### src/rtl/range_monitor_real.sv
// Multi-channel range monitor for signed fixed-point samples: per-channel inclusive bound check,
// sticky flags, saturating counters, min/max peaks and a frozen first-violation record.
module range_monitor_real #(
    parameter int N_CH      = 4,
    parameter int WIDTH     = 16,
    parameter int EXPONENT  = -8,
    parameter int CNT_WIDTH = 8,
    parameter bit HALT      = 1'b0,
    localparam int CH_W     = (N_CH > 1) ? $clog2(N_CH) : 1
) (
    input  logic                      clk,
    input  logic                      rst_n,
    input  logic                      in_valid,
    input  logic [N_CH*WIDTH-1:0]     in_data,
    input  logic [N_CH*WIDTH-1:0]     lo_bound,
    input  logic [N_CH*WIDTH-1:0]     hi_bound,
    input  logic                      clear,
    output logic [N_CH-1:0]           viol_now,
    output logic [N_CH-1:0]           viol_sticky,
    output logic                      viol_any,
    output logic [N_CH*CNT_WIDTH-1:0] viol_count,
    output logic                      first_valid,
    output logic [CH_W-1:0]           first_ch,
    output logic [WIDTH-1:0]          first_data,
    output logic                      peak_valid,
    output logic [N_CH*WIDTH-1:0]     peak_min,
    output logic [N_CH*WIDTH-1:0]     peak_max
);

    localparam logic [WIDTH-1:0]     MOST_POS = {1'b0, {(WIDTH-1){1'b1}}};
    localparam logic [WIDTH-1:0]     MOST_NEG = {1'b1, {(WIDTH-1){1'b0}}};
    localparam logic [CNT_WIDTH-1:0] CNT_MAX  = {CNT_WIDTH{1'b1}};
    localparam logic [CNT_WIDTH-1:0] CNT_ONE  = {{(CNT_WIDTH-1){1'b0}}, 1'b1};

    logic signed [WIDTH-1:0] x_s  [N_CH];
    logic signed [WIDTH-1:0] lo_s [N_CH];
    logic signed [WIDTH-1:0] hi_s [N_CH];
    logic [N_CH-1:0]         viol_s;
    logic [CH_W-1:0]         low_ch_s;
    logic [WIDTH-1:0]        low_data_s;
    logic                    capture_s;

    logic [N_CH-1:0]           viol_now_q,    viol_now_d;
    logic [N_CH-1:0]           sticky_q,      sticky_d;
    logic [N_CH*CNT_WIDTH-1:0] cnt_q,         cnt_d;
    logic                      first_valid_q, first_valid_d;
    logic [CH_W-1:0]           first_ch_q,    first_ch_d;
    logic [WIDTH-1:0]          first_data_q,  first_data_d;
    logic                      peak_valid_q,  peak_valid_d;
    logic [N_CH*WIDTH-1:0]     min_q,         min_d;
    logic [N_CH*WIDTH-1:0]     max_q,         max_d;

    // An inverted window (lo > hi) makes both halves of the test fail for some side, so every sample violates.
    for (genvar c = 0; c < N_CH; c++) begin : g_ch
        assign x_s[c]    = $signed(in_data[c*WIDTH +: WIDTH]);
        assign lo_s[c]   = $signed(lo_bound[c*WIDTH +: WIDTH]);
        assign hi_s[c]   = $signed(hi_bound[c*WIDTH +: WIDTH]);
        assign viol_s[c] = (x_s[c] < lo_s[c]) || (x_s[c] > hi_s[c]);
    end

    // Lowest violating channel; scanning downward lets the lowest index win.
    always_comb begin
        low_ch_s   = {CH_W{1'b0}};
        low_data_s = {WIDTH{1'b0}};
        for (int c = N_CH - 1; c >= 0; c--) begin
            if (viol_s[c]) begin
                low_ch_s   = CH_W'(c);
                low_data_s = in_data[c*WIDTH +: WIDTH];
            end else begin
                low_ch_s   = low_ch_s;
                low_data_s = low_data_s;
            end
        end
    end

    assign capture_s = in_valid && !clear && !first_valid_q && (|viol_s);

    // Next-state logic: clear dominates, a valid sample updates, otherwise only viol_now drops.
    always_comb begin
        viol_now_d    = {N_CH{1'b0}};
        sticky_d      = sticky_q;
        cnt_d         = cnt_q;
        first_valid_d = first_valid_q;
        first_ch_d    = first_ch_q;
        first_data_d  = first_data_q;
        peak_valid_d  = peak_valid_q;
        min_d         = min_q;
        max_d         = max_q;
        if (clear) begin
            sticky_d      = {N_CH{1'b0}};
            cnt_d         = {(N_CH*CNT_WIDTH){1'b0}};
            first_valid_d = 1'b0;
            first_ch_d    = {CH_W{1'b0}};
            first_data_d  = {WIDTH{1'b0}};
            peak_valid_d  = 1'b0;
            min_d         = {N_CH{MOST_POS}};
            max_d         = {N_CH{MOST_NEG}};
        end else if (in_valid) begin
            viol_now_d   = viol_s;
            sticky_d     = sticky_q | viol_s;
            peak_valid_d = 1'b1;
            for (int c = 0; c < N_CH; c++) begin
                if (viol_s[c] && (cnt_q[c*CNT_WIDTH +: CNT_WIDTH] != CNT_MAX)) begin
                    cnt_d[c*CNT_WIDTH +: CNT_WIDTH] = cnt_q[c*CNT_WIDTH +: CNT_WIDTH] + CNT_ONE;
                end else begin
                    cnt_d[c*CNT_WIDTH +: CNT_WIDTH] = cnt_q[c*CNT_WIDTH +: CNT_WIDTH];
                end
                if (x_s[c] < $signed(min_q[c*WIDTH +: WIDTH])) begin
                    min_d[c*WIDTH +: WIDTH] = x_s[c];
                end else begin
                    min_d[c*WIDTH +: WIDTH] = min_q[c*WIDTH +: WIDTH];
                end
                if (x_s[c] > $signed(max_q[c*WIDTH +: WIDTH])) begin
                    max_d[c*WIDTH +: WIDTH] = x_s[c];
                end else begin
                    max_d[c*WIDTH +: WIDTH] = max_q[c*WIDTH +: WIDTH];
                end
            end
            if (capture_s) begin
                first_valid_d = 1'b1;
                first_ch_d    = low_ch_s;
                first_data_d  = low_data_s;
            end else begin
                first_valid_d = first_valid_q;
            end
        end else begin
            viol_now_d = {N_CH{1'b0}};
        end
    end

    // State registers with asynchronous active-low reset.
    always_ff @(posedge clk or negedge rst_n) begin
        if (!rst_n) begin
            viol_now_q    <= {N_CH{1'b0}};
            sticky_q      <= {N_CH{1'b0}};
            cnt_q         <= {(N_CH*CNT_WIDTH){1'b0}};
            first_valid_q <= 1'b0;
            first_ch_q    <= {CH_W{1'b0}};
            first_data_q  <= {WIDTH{1'b0}};
            peak_valid_q  <= 1'b0;
            min_q         <= {N_CH{MOST_POS}};
            max_q         <= {N_CH{MOST_NEG}};
        end else begin
            viol_now_q    <= viol_now_d;
            sticky_q      <= sticky_d;
            cnt_q         <= cnt_d;
            first_valid_q <= first_valid_d;
            first_ch_q    <= first_ch_d;
            first_data_q  <= first_data_d;
            peak_valid_q  <= peak_valid_d;
            min_q         <= min_d;
            max_q         <= max_d;
        end
    end

    assign viol_now    = viol_now_q;
    assign viol_sticky = sticky_q;
    assign viol_any    = |sticky_q;
    assign viol_count  = cnt_q;
    assign first_valid = first_valid_q;
    assign first_ch    = first_ch_q;
    assign first_data  = first_data_q;
    assign peak_valid  = peak_valid_q;
    assign peak_min    = min_q;
    assign peak_max    = max_q;

`ifndef SYNTHESIS
    function automatic real to_real(input logic signed [WIDTH-1:0] v);
        return $itor(v) * (2.0 ** EXPONENT);
    endfunction

    // Simulation-only halt on the first captured violation.
    always @(posedge clk) begin
        if (HALT && rst_n && capture_s) begin
            $display("range_monitor_real: violation on ch%0d value %f bounds [%f, %f]",
                     low_ch_s, to_real(x_s[low_ch_s]), to_real(lo_s[low_ch_s]), to_real(hi_s[low_ch_s]));
            $finish;
        end
    end
`endif

endmodule

### config.mk
export PLATFORM = asap7
export DESIGN_NAME = range_monitor_real
export DESIGN_NICKNAME = d
export VERILOG_FILES = /design/src/rtl/range_monitor_real.sv
export SDC_FILE = /design/constraint.sdc
export NUM_CORES = 1
export LEC_CHECK = 0
export ABC_CLOCK_PERIOD_IN_PS = 880
export BUFFER_PORTS_ARGS = -buffer_cell BUFx2_ASAP7_75t_R
export CAP_MARGIN = 20
export CORE_MARGIN = 1
export CORE_UTILIZATION = 33
export CORNER = BC
export DETAILED_ROUTE_END_ITERATION = 16
export PLACE_DENSITY = 0.51
export SYNTH_ARGS = -nofsm -noshare
export SYNTH_HDL_FRONTEND = slang
export SYNTH_SLANG_ARGS = --single-unit
### constraint.sdc
# times in ps, capacitances in fF
create_clock -name clk -period 880 [get_ports clk]
set_input_delay 176 -clock clk [delete_from_list [all_inputs] [get_ports clk]]
set_output_delay 176 -clock clk [all_outputs]
set_load 3 [all_outputs]
==> flow_metrics.py, run 1 <==
metrics = {
    "outcome": {
        "status": "finished, final reports clean",
    },
    "power": {
        "power_w": 0.00105,
        "cellPowerDensity_nw_per_um2": 3980,
        "vdd_drop_max_v": 0.00186,
        "leakagePower_nw": 146,
    },
    "synth": {
        "syn_area_um2": 224,
        "synth_xor_area_frac": 0.0840,
        "synth.area.top_cells": "DFFASRHQNx1, INVx1, OA211x2",
        "yosysWarnings": 1,
        "synth_comb_area_leader": "compound AO/OA/AOI/OAI gates",
        "synth.distinct_cells": 49,
        "synth-seq-cells": 188,
        "synthFlopType": "DFFASRHQNx1",
        "async_flop_share": 1.00,
        "synth_top_area_frac": 0.318,
        "syn_area_per_cell_um2": 0.126,
        "ys_seq_area_frac": 0.318,
        "synthSimpleGateAreaFrac": 0.203,
        "synth_top_area_cell": "DFFASRHQNx1",
        "syn_inst": 1780,
        "synthAdderAreaFrac": 0.0334,
        "synth_compound_area_frac": 0.254,
    },
    "drt": {
        "detail-route-antenna-nets": 0,
        "postRouteWirelength_mm": 7.11,
        "vias": 18900,
        "viasPerCell": 7.53,
        "drt-initial-drc-count": 467,
        "wl_per_cell_um": 2.84,
        "detail_route.first_pass.iterations": 4,
        "drc_errors": 0,
    },
    "clocking": {
        "cts_buffers": 17,
        "cts_resized": 0,
        "clock_latency_ps": 65,
        "cts_setup_buffers": 0,
        "cts_tree": "built",
        "root_buffer": "BUFx8",
        "htreeDepth": 4,
        "clk_pin_slew_ps": 11,
        "hold_buffers": 0,
        "clk_path_buf_depth": 2,
        "cts_sinks": 188,
    },
    "setup_path": {
        "arrival_ps": 512,
        "cp.required_ps": 922,
        "cp-start-kind": "input port",
        "path_max_fanout": 23,
        "timing.setup.critical_path_class": "in2reg",
        "crit_path_end_kind": "flip-flop",
    },
    "layout": {
        "final_cells": 2507,
        "area_growth_pct": 18.5,
        "nets": 2449,
        "layout-drive-gt1-share": 0.396,
        "antenna_cells": 0,
    },
    "placed_design": {
        "dp_hpwl_mm": 5.41,
        "place_ws_ps": 362,
        "dp_cells": 2475,
        "io_buffer_count": 384,
        "place.gp.congestion": 0.576,
    },
    "grt": {
        "grt_max_degree": 69,
        "grt_usage": 0.107,
        "grt_overflow": 0,
        "grt_pass1_vias": 16900,
        "grt_pass1_wl_mm": 10.3,
    },
    "job": {
        "maxCapViolations": 0,
    },
    "floorplanning": {
        "fp.dieW_um": 28.0,
        "die_h_um": 28.0,
        "fp.dieArea_um2": 786,
        "start_util": 0.332,
        "coreArea_um2": 673,
        "rows": 96,
        "pin_count": 385,
    },
    "sta": {
        "period_share": 0.533,
        "fin_setup_tns_ps": 0,
        "drv_slew": 0,
        "setup_ws_ps": 411,
        "fin_skew_ps": 8.37,
        "min_period_ps": 469,
        "timing.hold.ws_ps": 42.8,
        "worst_pin_slew_ps": 215,
        "hold_viol_final": 0,
        "fmax_mhz": 2130,
        "rsz0062_at_grt": "false",
        "finalSetupViolCount": 0,
        "max-slew-margin-rel": 0.328,
    },
    "hold_path": {
        "hold_class": "reg2reg",
    },
}
[worst max-delay path, stage by stage]
cell     delay, ps
BUFx2           23
XNOR2x2         28
OA211x2         31
NAND2x1         12
NOR3x1          12
AO221x1         23
AO21x1          51
NAND2x2         57
OA21x2          44
AO32x1          26
AO21x2          13
[Yosys cell counts, types with 3 or more instances]
| cell type | instances |
|---|---|
| AND5x1 | 4 |
| OAI22x1 | 10 |
| DFFASRHQNx1 | 188 |
| AND3x1 | 54 |
| OA31x2 | 4 |
| AO21x1 | 74 |
| XNOR2x1 | 3 |
| MAJx2 | 57 |
| BUFx4f | 4 |
| NAND3x1 | 6 |
| OR2x2 | 37 |
| OR4x1 | 13 |
| AO32x1 | 18 |
| AOI22x1 | 23 |
| OR3x1 | 79 |
| XNOR2x2 | 71 |
| OA22x2 | 16 |
| NOR2x1 | 85 |
| NOR3x1 | 3 |
| INVx1 | 329 |
| AO221x1 | 48 |
| AND2x2 | 84 |
| AND4x1 | 20 |
| OAI21x1 | 24 |
| OR5x1 | 4 |
| OA21x2 | 26 |
| NAND2x1 | 108 |
| AO21x2 | 10 |
| BUFx3 | 17 |
| AO22x1 | 38 |
| AOI211x1 | 7 |
| BUFx2 | 96 |
| OA222x2 | 7 |
| AOI21x1 | 42 |
| OA211x2 | 110 |
| XOR2x2 | 43 |
[layer usage]
metal	track usage	vias up	part of all wire	wire, um
M2	0.259	10700	0.41	2930
M4	0.0371	204	0.095	676
M3	0.204	1192	0.46	3300
M1	-	6786	-	-
M5	0.0231	0	0.029	204
M6	0	0	0	0
M7	0	-	0	0
[placed cells by master, fill, tap and decap left out, types with 18 or more instances in the layout]
cell type	instances
AOI21x1	42
AND2x2	84
AOI22x1	23
BUFx2	384
NAND2x1	108
OA211x2	110
XNOR2x2	71
OA21x2	26
INVx1	328
OR3x1	79
AO22x1	38
OR2x2	37
AND4x1	20
AND3x1	54
XOR2x2	43
OAI21x1	24
AO221x1	48
AO21x1	74
DFFASRHQNx1	188
AO32x1	18
NOR2x1	85
TIEHIx1	188
MAJx2	57
[cells by family (layout without fill, tap and decap cells)]
kind of cell             count (synthesis)  count (layout)
flip-flops                             188             188
adder cells (fa/ha/maj)                 57              57
other                                    1             188
AO/OA/AOI/OAI                          465             465
AND/OR/NAND/NOR                        501             501
buffers and inverters                  451             750
XOR/XNOR                               117             117
[state kept, by name (all words and copies together), names as in the netlist]
register and flops:
peak_valid 1, peak_min 64, viol_count 32, viol_now 4, first_ch 2, first_valid 1
viol_sticky 4, first_data 16, peak_max 64
[final timing paths]
check / cells after the start / slack (ps) / end / startpoint
max reg2reg: 10 / 531 / peak_min[46]$_DFFE_PN1P_ / peak_min[32]$_DFFE_PN1P_
min in group asynchronous: 1 / 140 / peak_min[57]$_DFFE_PN1P_ / rst_n
min: 1 / 43 / viol_count[23]$_DFFE_PN0P_ / viol_count[23]$_DFFE_PN0P_
max in group asynchronous: 2 / 581 / peak_min[28]$_DFFE_PN1P_ / rst_n
min reg2reg: 1 / 43 / viol_count[23]$_DFFE_PN0P_ / viol_count[23]$_DFFE_PN0P_
max: 11 / 411 / first_data[5]$_DFFE_PN0P_ / in_data[30]
[final cells by class]
class	count	area [um2]
tap	241	7.03
sequential	188	71.3
fill	3585	408
clock inverter	10	0.919
clock buffer	22	6.31
inverter	329	14.4
tie	188	8.22
multi-input combinational	1140	128
timing repair buffer	389	28.6
[report_power, final]
part | internal (W) | switching [W] | total [W]
Clock | 0.000213 | 0.000148 | 0.000362
Sequential | 0.000271 | 0.0000347 | 0.000305
Combinational | 0.000184 | 0.000204 | 0.000388
[per-stage QoR]
step	utilization	area, um2
floorplan	-	232
CTS	0.394	265
global route	0.394	265
finish	0.394	265
global placement	0.383	258
detailed placement	0.383	258
Power figures use the tool's default switching activity.
==> inputs of run 2 (changes only) <==
--- a/config.mk
+++ b/config.mk
@@ -5,14 +5,15 @@
 export SDC_FILE = /design/constraint.sdc
 export NUM_CORES = 1
 export LEC_CHECK = 0
-export ABC_CLOCK_PERIOD_IN_PS = 880
+export ABC_AREA = 1
+export ABC_CLOCK_PERIOD_IN_PS = 380
 export BUFFER_PORTS_ARGS = -buffer_cell BUFx2_ASAP7_75t_R
 export CAP_MARGIN = 20
 export CORE_MARGIN = 1
 export CORE_UTILIZATION = 33
 export CORNER = BC
 export DETAILED_ROUTE_END_ITERATION = 16
-export PLACE_DENSITY = 0.51
+export PLACE_DENSITY = 0.52
 export SYNTH_ARGS = -nofsm -noshare
 export SYNTH_HDL_FRONTEND = slang
 export SYNTH_SLANG_ARGS = --single-unit
==> constraint.sdc (replaced) <==
# times in ps, capacitances in fF
create_clock -name clk -period 380 [get_ports clk]
set_input_delay 76 -clock clk [delete_from_list [all_inputs] [get_ports clk]]
set_output_delay 76 -clock clk [all_outputs]
set_load 3 [all_outputs]
==> run 2 against run 1 <==
Global-route usage shrank 0.37 points. Total power up 140%. Count of clock-buffer cells in the layout is 3 lower. Synthesized cell count increased by 34%. First-iteration DRC count shrank 26%. Via count grew 17%. Combinational power increased to 2.8 times the previous value. Critical path depth increased by 3. Synthesized area increased by 24%. Hold slack lost 5.0 ps. Sequential share of layout area decreased by 4.9 points. Clock power increased by 130%. Critical endpoint is now first_data[13]$_DFFE_PN0P_.
==> flow_metrics.py, run 2 <==
metrics = {
    "sta": {
        "rsz0062_at_grt": "false",
        "worst_pin_slew_ps": 234,
        "fin_skew_ps": 6.27,
        "min_period_ps": 307,
        "period_share": 0.808,
        "finalSetupViolCount": 0,
        "timing.hold.ws_ps": 37.9,
        "fin_setup_tns_ps": 0,
        "drv_slew": 0,
        "max-slew-margin-rel": 0.269,
        "fmax_mhz": 3260,
        "hold_viol_final": 0,
    },
    "floorplanning": {
        "rows": 107,
        "coreArea_um2": 836,
        "pin_count": 385,
        "fp.dieArea_um2": 962,
        "fp.dieW_um": 31.0,
        "start_util": 0.332,
        "die_h_um": 31.0,
    },
    "drt": {
        "detail-route-antenna-nets": 0,
        "drc_errors": 0,
        "drt-initial-drc-count": 344,
        "postRouteWirelength_mm": 8.27,
        "detail_route.first_pass.iterations": 6,
        "wl_per_cell_um": 2.61,
        "vias": 22100,
        "viasPerCell": 6.98,
    },
    "synth": {
        "syn_area_um2": 278,
        "ys_seq_area_frac": 0.256,
        "synthFlopType": "DFFASRHQNx1",
        "synth_top_area_cell": "DFFASRHQNx1",
        "synth_commonest_cells": "INVx1, NAND2x1, NOR2x1",
        "synth.distinct_cells": 40,
        "yosysWarnings": 1,
        "synth_top_area_frac": 0.256,
        "syn_inst": 2378,
        "syn_area_per_cell_um2": 0.117,
        "synth.most_common_cell": "INVx1",
        "async_flop_share": 1.00,
        "synth.area.top_cells": "DFFASRHQNx1, NAND2x1, AOI21x1",
        "synth-seq-cells": 188,
    },
    "clocking": {
        "root_buffer": "BUFx8",
        "cts_sinks": 188,
        "cts_resized": 0,
        "clk_path_buf_depth": 2,
        "clock_latency_ps": 66,
        "cts_tree": "built",
        "htreeDepth": 4,
        "cts_buffers": 17,
        "cts_setup_buffers": 0,
        "hold_buffers": 0,
        "clk_pin_slew_ps": 13,
    },
    "setup_path": {
        "arrival_ps": 358,
        "cp-start-kind": "input port",
        "cp.required_ps": 431,
        "reg2reg_slack_ps": 98,
        "timing.setup.critical_path_class": "in2reg",
        "crit_path_end_kind": "flip-flop",
        "path_max_fanout": 18,
    },
    "placed_design": {
        "place.gp.congestion": 0.585,
        "io_buffer_count": 384,
        "dp_hpwl_mm": 6.75,
    },
    "outcome": {
        "status": "finished, final reports clean",
    },
    "power": {
        "cellPowerDensity_nw_per_um2": 7800,
        "leakagePower_nw": 183,
        "vdd_drop_max_v": 0.00506,
        "power_w": 0.00253,
    },
    "job": {
        "maxCapViolations": 0,
    },
    "grt": {
        "grt_overflow": 0,
        "grt_usage": 0.103,
        "grt_pass1_vias": 20300,
        "grt_max_degree": 58,
        "grt_pass1_wl_mm": 12.2,
    },
    "layout": {
        "nets": 3078,
        "final_common_cell": "INVx1",
        "final_cell_mix": "INVx1, BUFx2, NAND2x1",
        "area_growth_pct": 16.7,
        "layout-drive-gt1-share": 0.287,
        "antenna_cells": 0,
    },
    "hold_path": {
        "hold_class": "in2reg",
    },
}
run 2: changes by cell type after synthesis, sizes merged, moves of 49 or more:
cell	previous run	this run
OA211	110	11
INV	329	415
XOR2	43	94
NAND2	110	341
AO221	49	0
OAI21	24	178
AOI21	42	228
OR3	79	2
NOR2	85	292
run 2: path summary, 6_finish.rpt:
check / from / to / cells past startpoint
setup / recovery: in_data[18] / first_data[13]$_DFFE_PN0P_ / 14
hold / removal: in_data[14] / peak_max[14]$_DFFE_PN0P_ / 3
setup reg to reg: peak_max[63]$_DFFE_PN1P_ / peak_max[48]$_DFFE_PN0P_ / 12
hold reg to reg: viol_count[7]$_DFFE_PN0P_ / viol_count[7]$_DFFE_PN0P_ / 1
max in group asynchronous: rst_n / peak_max[29]$_DFFE_PN0P_ / 2
min in group asynchronous: rst_n / peak_max[23]$_DFFE_PN0P_ / 1
run 2: through the flow:
stage           util  std cells  instance area (um2)  setup WS [ps]
4_1_cts        0.388       3163                  324           78.0
2_1_floorplan      -       2565                  286           62.9
6_report       0.388       3163                  324           72.8
3_3_place_gp   0.378       3130                  316           21.3
3_5_place_dp   0.378       3131                  316           15.8
5_1_grt        0.388       3163                  324           63.0
run 2: area by class of cell:
cell class / instances / area, um2
timing repair buffer: 427 / 32.6
tie: 188 / 8.22
inverter: 415 / 18.5
clock inverter: 13 / 2.90
tap: 268 / 7.81
sequential: 188 / 71.3
fill: 4365 / 512
clock buffer: 19 / 5.66
multi-input combinational: 1645 / 177
run 2: worst max-delay path, cell delays in order:
cell and delay, ps:
BUFx2 19, INVx1 26, NAND2x1 16, NAND2x1 15
NOR3x1 14, NAND2x1 12, OAI21x1 9, AOI21x1 10
NOR2x1 32, NAND2x1 26, OAI21x1 16, BUFx3 36
NAND3x1 23, OAI21x1 11
run 2: power by group:
part / leakage, nW / internal (W) / switching [W] / total, W
Combinational: 155 / 0.000406 / 0.000659 / 0.00107
Clock: 6.84 / 0.000457 / 0.000373 / 0.000830
Sequential: 21.2 / 0.000597 / 0.0000386 / 0.000635
run 2: cell families after synthesis:
family,synth area share
xor+xnor,0.0811
simple gates,0.297
other cells,0.000157
fa+ha+maj,0.0184
compound gates,0.242
buf+inv,0.105
flops,0.256
run 2: routing by layer:
metal	vias up	GRT usage	wire (um)	part of all wire
M7	-	0	0	0
M6	0	0	0	0
M5	0	0.0211	243	0.029
M4	233	0.0296	670	0.081
M3	1166	0.211	4060	0.49
M2	12400	0.239	3290	0.40
M1	8284	-	-	-
==> inputs of run 3 (changes only) <==
==> config.mk (replaced) <==
export PLATFORM = asap7
export DESIGN_NAME = range_monitor_real
export DESIGN_NICKNAME = d
export VERILOG_FILES = /design/src/rtl/range_monitor_real.sv
export SDC_FILE = /design/constraint.sdc
export NUM_CORES = 1
export LEC_CHECK = 0
export ABC_AREA = 0
export ABC_CLOCK_PERIOD_IN_PS = 265
export BUFFER_PORTS_ARGS = -buffer_cell BUFx2_ASAP7_75t_R
export CAP_MARGIN = 20
export CORE_MARGIN = 1
export CORE_UTILIZATION = 33
export CORNER = BC
export DETAILED_ROUTE_END_ITERATION = 16
export PLACE_DENSITY = 0.53
export SYNTH_ARGS = -nofsm -noshare
export SYNTH_HDL_FRONTEND = slang
export SYNTH_SLANG_ARGS = --single-unit
==> constraint.sdc (replaced) <==
# times in ps, capacitances in fF
create_clock -name clk -period 265 [get_ports clk]
set_input_delay 53 -clock clk [delete_from_list [all_inputs] [get_ports clk]]
set_output_delay 53 -clock clk [all_outputs]
set_load 3 [all_outputs]
==> run 3 against run 2 <==
The run now ends with negative setup slack unresolved. Register-to-register slack lost 120 ps. Via count shrank 7.4%. Global-route usage rose by 0.47 points. Flip-flop and latch count did not move. Largest power group unchanged. First-iteration DRC count is 36% higher. Clock power grew 47%. Total power is 49% higher. Final area is 6.9% lower. Highest routed layer is now M6. Critical path type is now reg2reg. Core utilization rose by 6.1 points.
==> flow_metrics.py, run 3 (synthesized netlist as in run 1, its figures left out) <==
metrics = {
    "outcome": {
        "status": "finished with violations",
        "violations": "negative setup slack",
    },
    "clocking": {
        "clock_latency_ps": 66,
        "cts_tree": "built",
        "clk_path_buf_depth": 2,
        "hold_buffers": 0,
        "cts_sinks": 188,
        "htreeDepth": 4,
        "cts_buffers": 17,
        "clk_pin_slew_ps": 14,
        "root_buffer": "BUFx8",
    },
    "setup_path": {
        "path_max_fanout": 6,
        "slowest_delay_ps": 42,
        "timing.setup.critical_path_class": "reg2reg",
        "crit_path_end_kind": "flip-flop",
        "reg2reg_slack_ps": -21,
        "reg2reg_depth": 11,
        "critPathCapture": "peak_max[32]$_DFFE_PN0P_",
        "critPathLaunch": "peak_max[40]$_DFFE_PN0P_",
        "cp_cell_sequence": "OA211x2 -> AO21x1 -> MAJx2 -> MAJx2 -> AO221x1 -> AO21x1 -> MAJx2 -> OA211x2 -> BUFx6f -> OR2x2 -> AOI21x1",
        "cp.buffers_inverters": 1,
        "cp-start-kind": "flip-flop",
        "rr_endpoint": "peak_max[32]$_DFFE_PN0P_",
        "r2r_start": "peak_max[40]$_DFFE_PN0P_",
        "path_delay_family": "compound AO/OA/AOI/OAI gates",
        "crit_top_cell": "MAJx2",
        "cp.required_ps": 309,
        "cp_slowest_cell": "DFFASRHQNx1",
        "cp.depth": 11,
        "arrival_ps": 329,
    },
    "sta": {
        "min_period_ps": 286,
        "drv_slew": 0,
        "rsz0062_at_grt": "true",
        "worst_pin_slew_ps": 127,
        "hold_viol_final": 0,
        "max-slew-margin-rel": 0.603,
        "fin_setup_tns_ps": -478,
        "period_share": 1.08,
        "finalSetupViolCount": 59,
        "fmax_mhz": 3500,
        "fin_skew_ps": 9.08,
        "setup_ws_ps": -20.8,
    },
    "floorplanning": {
        "coreArea_um2": 673,
        "fp.dieArea_um2": 786,
        "pin_count": 385,
        "rows": 96,
        "die_h_um": 28.0,
        "start_util": 0.332,
        "fp.dieW_um": 28.0,
    },
    "layout": {
        "final_cell_mix": "BUFx2, INVx1, BUFx3",
        "antenna_cells": 0,
        "final_cells": 2858,
        "nets": 2800,
        "final_common_cell": "BUFx2",
        "layout-drive-gt1-share": 0.495,
        "area_growth_pct": 35.0,
    },
    "drt": {
        "drt-initial-drc-count": 467,
        "detail-route-antenna-nets": 0,
        "vias": 20500,
        "viasPerCell": 7.16,
        "postRouteWirelength_mm": 7.20,
        "drc_errors": 0,
        "detail_route.first_pass.iterations": 4,
        "wl_per_cell_um": 2.52,
    },
    "placed_design": {
        "dp_hpwl_mm": 5.68,
        "place.gp.congestion": 0.588,
        "io_buffer_count": 384,
        "dp_cells": 2790,
    },
    "power": {
        "cellPowerDensity_nw_per_um2": 12500,
        "power_w": 0.00378,
        "pwr-share-seq": 0.262,
        "leakagePower_nw": 180,
        "swShare": 0.357,
        "clock_power_share": 0.323,
        "p_sw_w": 0.00135,
        "power_frac_comb": 0.415,
        "vdd_drop_max_v": 0.00743,
        "intPower_w": 0.00243,
    },
    "grt": {
        "grt_pass1_wl_mm": 10.5,
        "grt_overflow": 0,
        "grt_pass1_vias": 18400,
        "grt_max_degree": 87,
        "grt_usage": 0.108,
    },
    "job": {
        "maxCapViolations": 0,
    },
    "hold_path": {
        "hold_class": "in2async",
    },
}
## run 3: changes by cell type in the layout (fill, tap and decap cells not counted), moves of 99 or more
cell,change
BUFx3,+279
AOI21x1,-186
NAND2x1,-232
NOR2x1,-227
OA211x2,+99
OAI21x1,-154
## run 3: metrics by stage
stage | hold WS, ps | utilization | area [um2] | worst slack, ps
floorplan | 27.2 | - | 237 | -46.5
global placement | 42.3 | 0.429 | 289 | -69.6
detailed placement | 42.5 | 0.429 | 289 | -73.0
CTS | 6.73 | 0.445 | 299 | -16.5
global route | 5.69 | 0.449 | 302 | -22.9
finish | 7.76 | 0.449 | 302 | -20.8
## run 3: worst min path at each step
stage	from	endpoint	slack, ps	cells after the start
after global placement	viol_count[15]$_DFFE_PN0P_	viol_count[15]$_DFFE_PN0P_	42	1
after floorplan	rst_n	peak_max[15]$_DFFE_PN1P_	27	0
final	rst_n	peak_max[18]$_DFFE_PN0P_	8	1
after global routing	rst_n	peak_max[18]$_DFFE_PN0P_	6	1
after CTS	rst_n	peak_min[58]$_DFFE_PN1P_	7	1
after detailed placement	viol_count[31]$_DFFE_PN0P_	viol_count[31]$_DFFE_PN0P_	42	1
## run 3: area by class of cell
cell class	instances	area (um2)
tap	241	7.03
clock buffer	23	6.53
tie	188	8.22
clock inverter	9	1.06
timing repair buffer	735	61.6
multi-input combinational	1145	132
inverter	329	14.5
fill	3668	371
sequential	188	71.3
## run 3: repair_timing
action,in CTS,in global routing
resized for setup,41,31
pin swaps,47,29
setup endpoints to repair,75,111
gates cloned,14,3
setup buffers,11,10
## run 3: power groups by stage
stage	Clock, W	Combinational (W)	Sequential (W)
floorplan	0	0.00103	0.00101
global placement	0	0.00150	0.00100
detailed placement	0	0.00151	0.00100
CTS	0.00124	0.00155	0.000988
global route	0.00127	0.00163	0.000995
finish	0.00122	0.00157	0.000989
## run 3: per-layer routing
layer / GRT usage / wire length (um) / up-vias
M1: - / - / 7496
M2: 0.250 / 2760 / 11300
M3: 0.215 / 3450 / 1388
M4: 0.0371 / 762 / 243
M5: 0.0240 / 221 / 2
M6: 0 / 2 / 0
M7: 0 / 0 / -
## run 3: worst reg2reg max path, delay by kind of cell (launching register included)
kind	cells	stage delay (ps)
AO/OA/AOI/OAI	6	128
adder cells (fa/ha/maj)	3	56
buffers and inverters	1	20
flip-flops	1	42
AND/OR/NAND/NOR	1	18
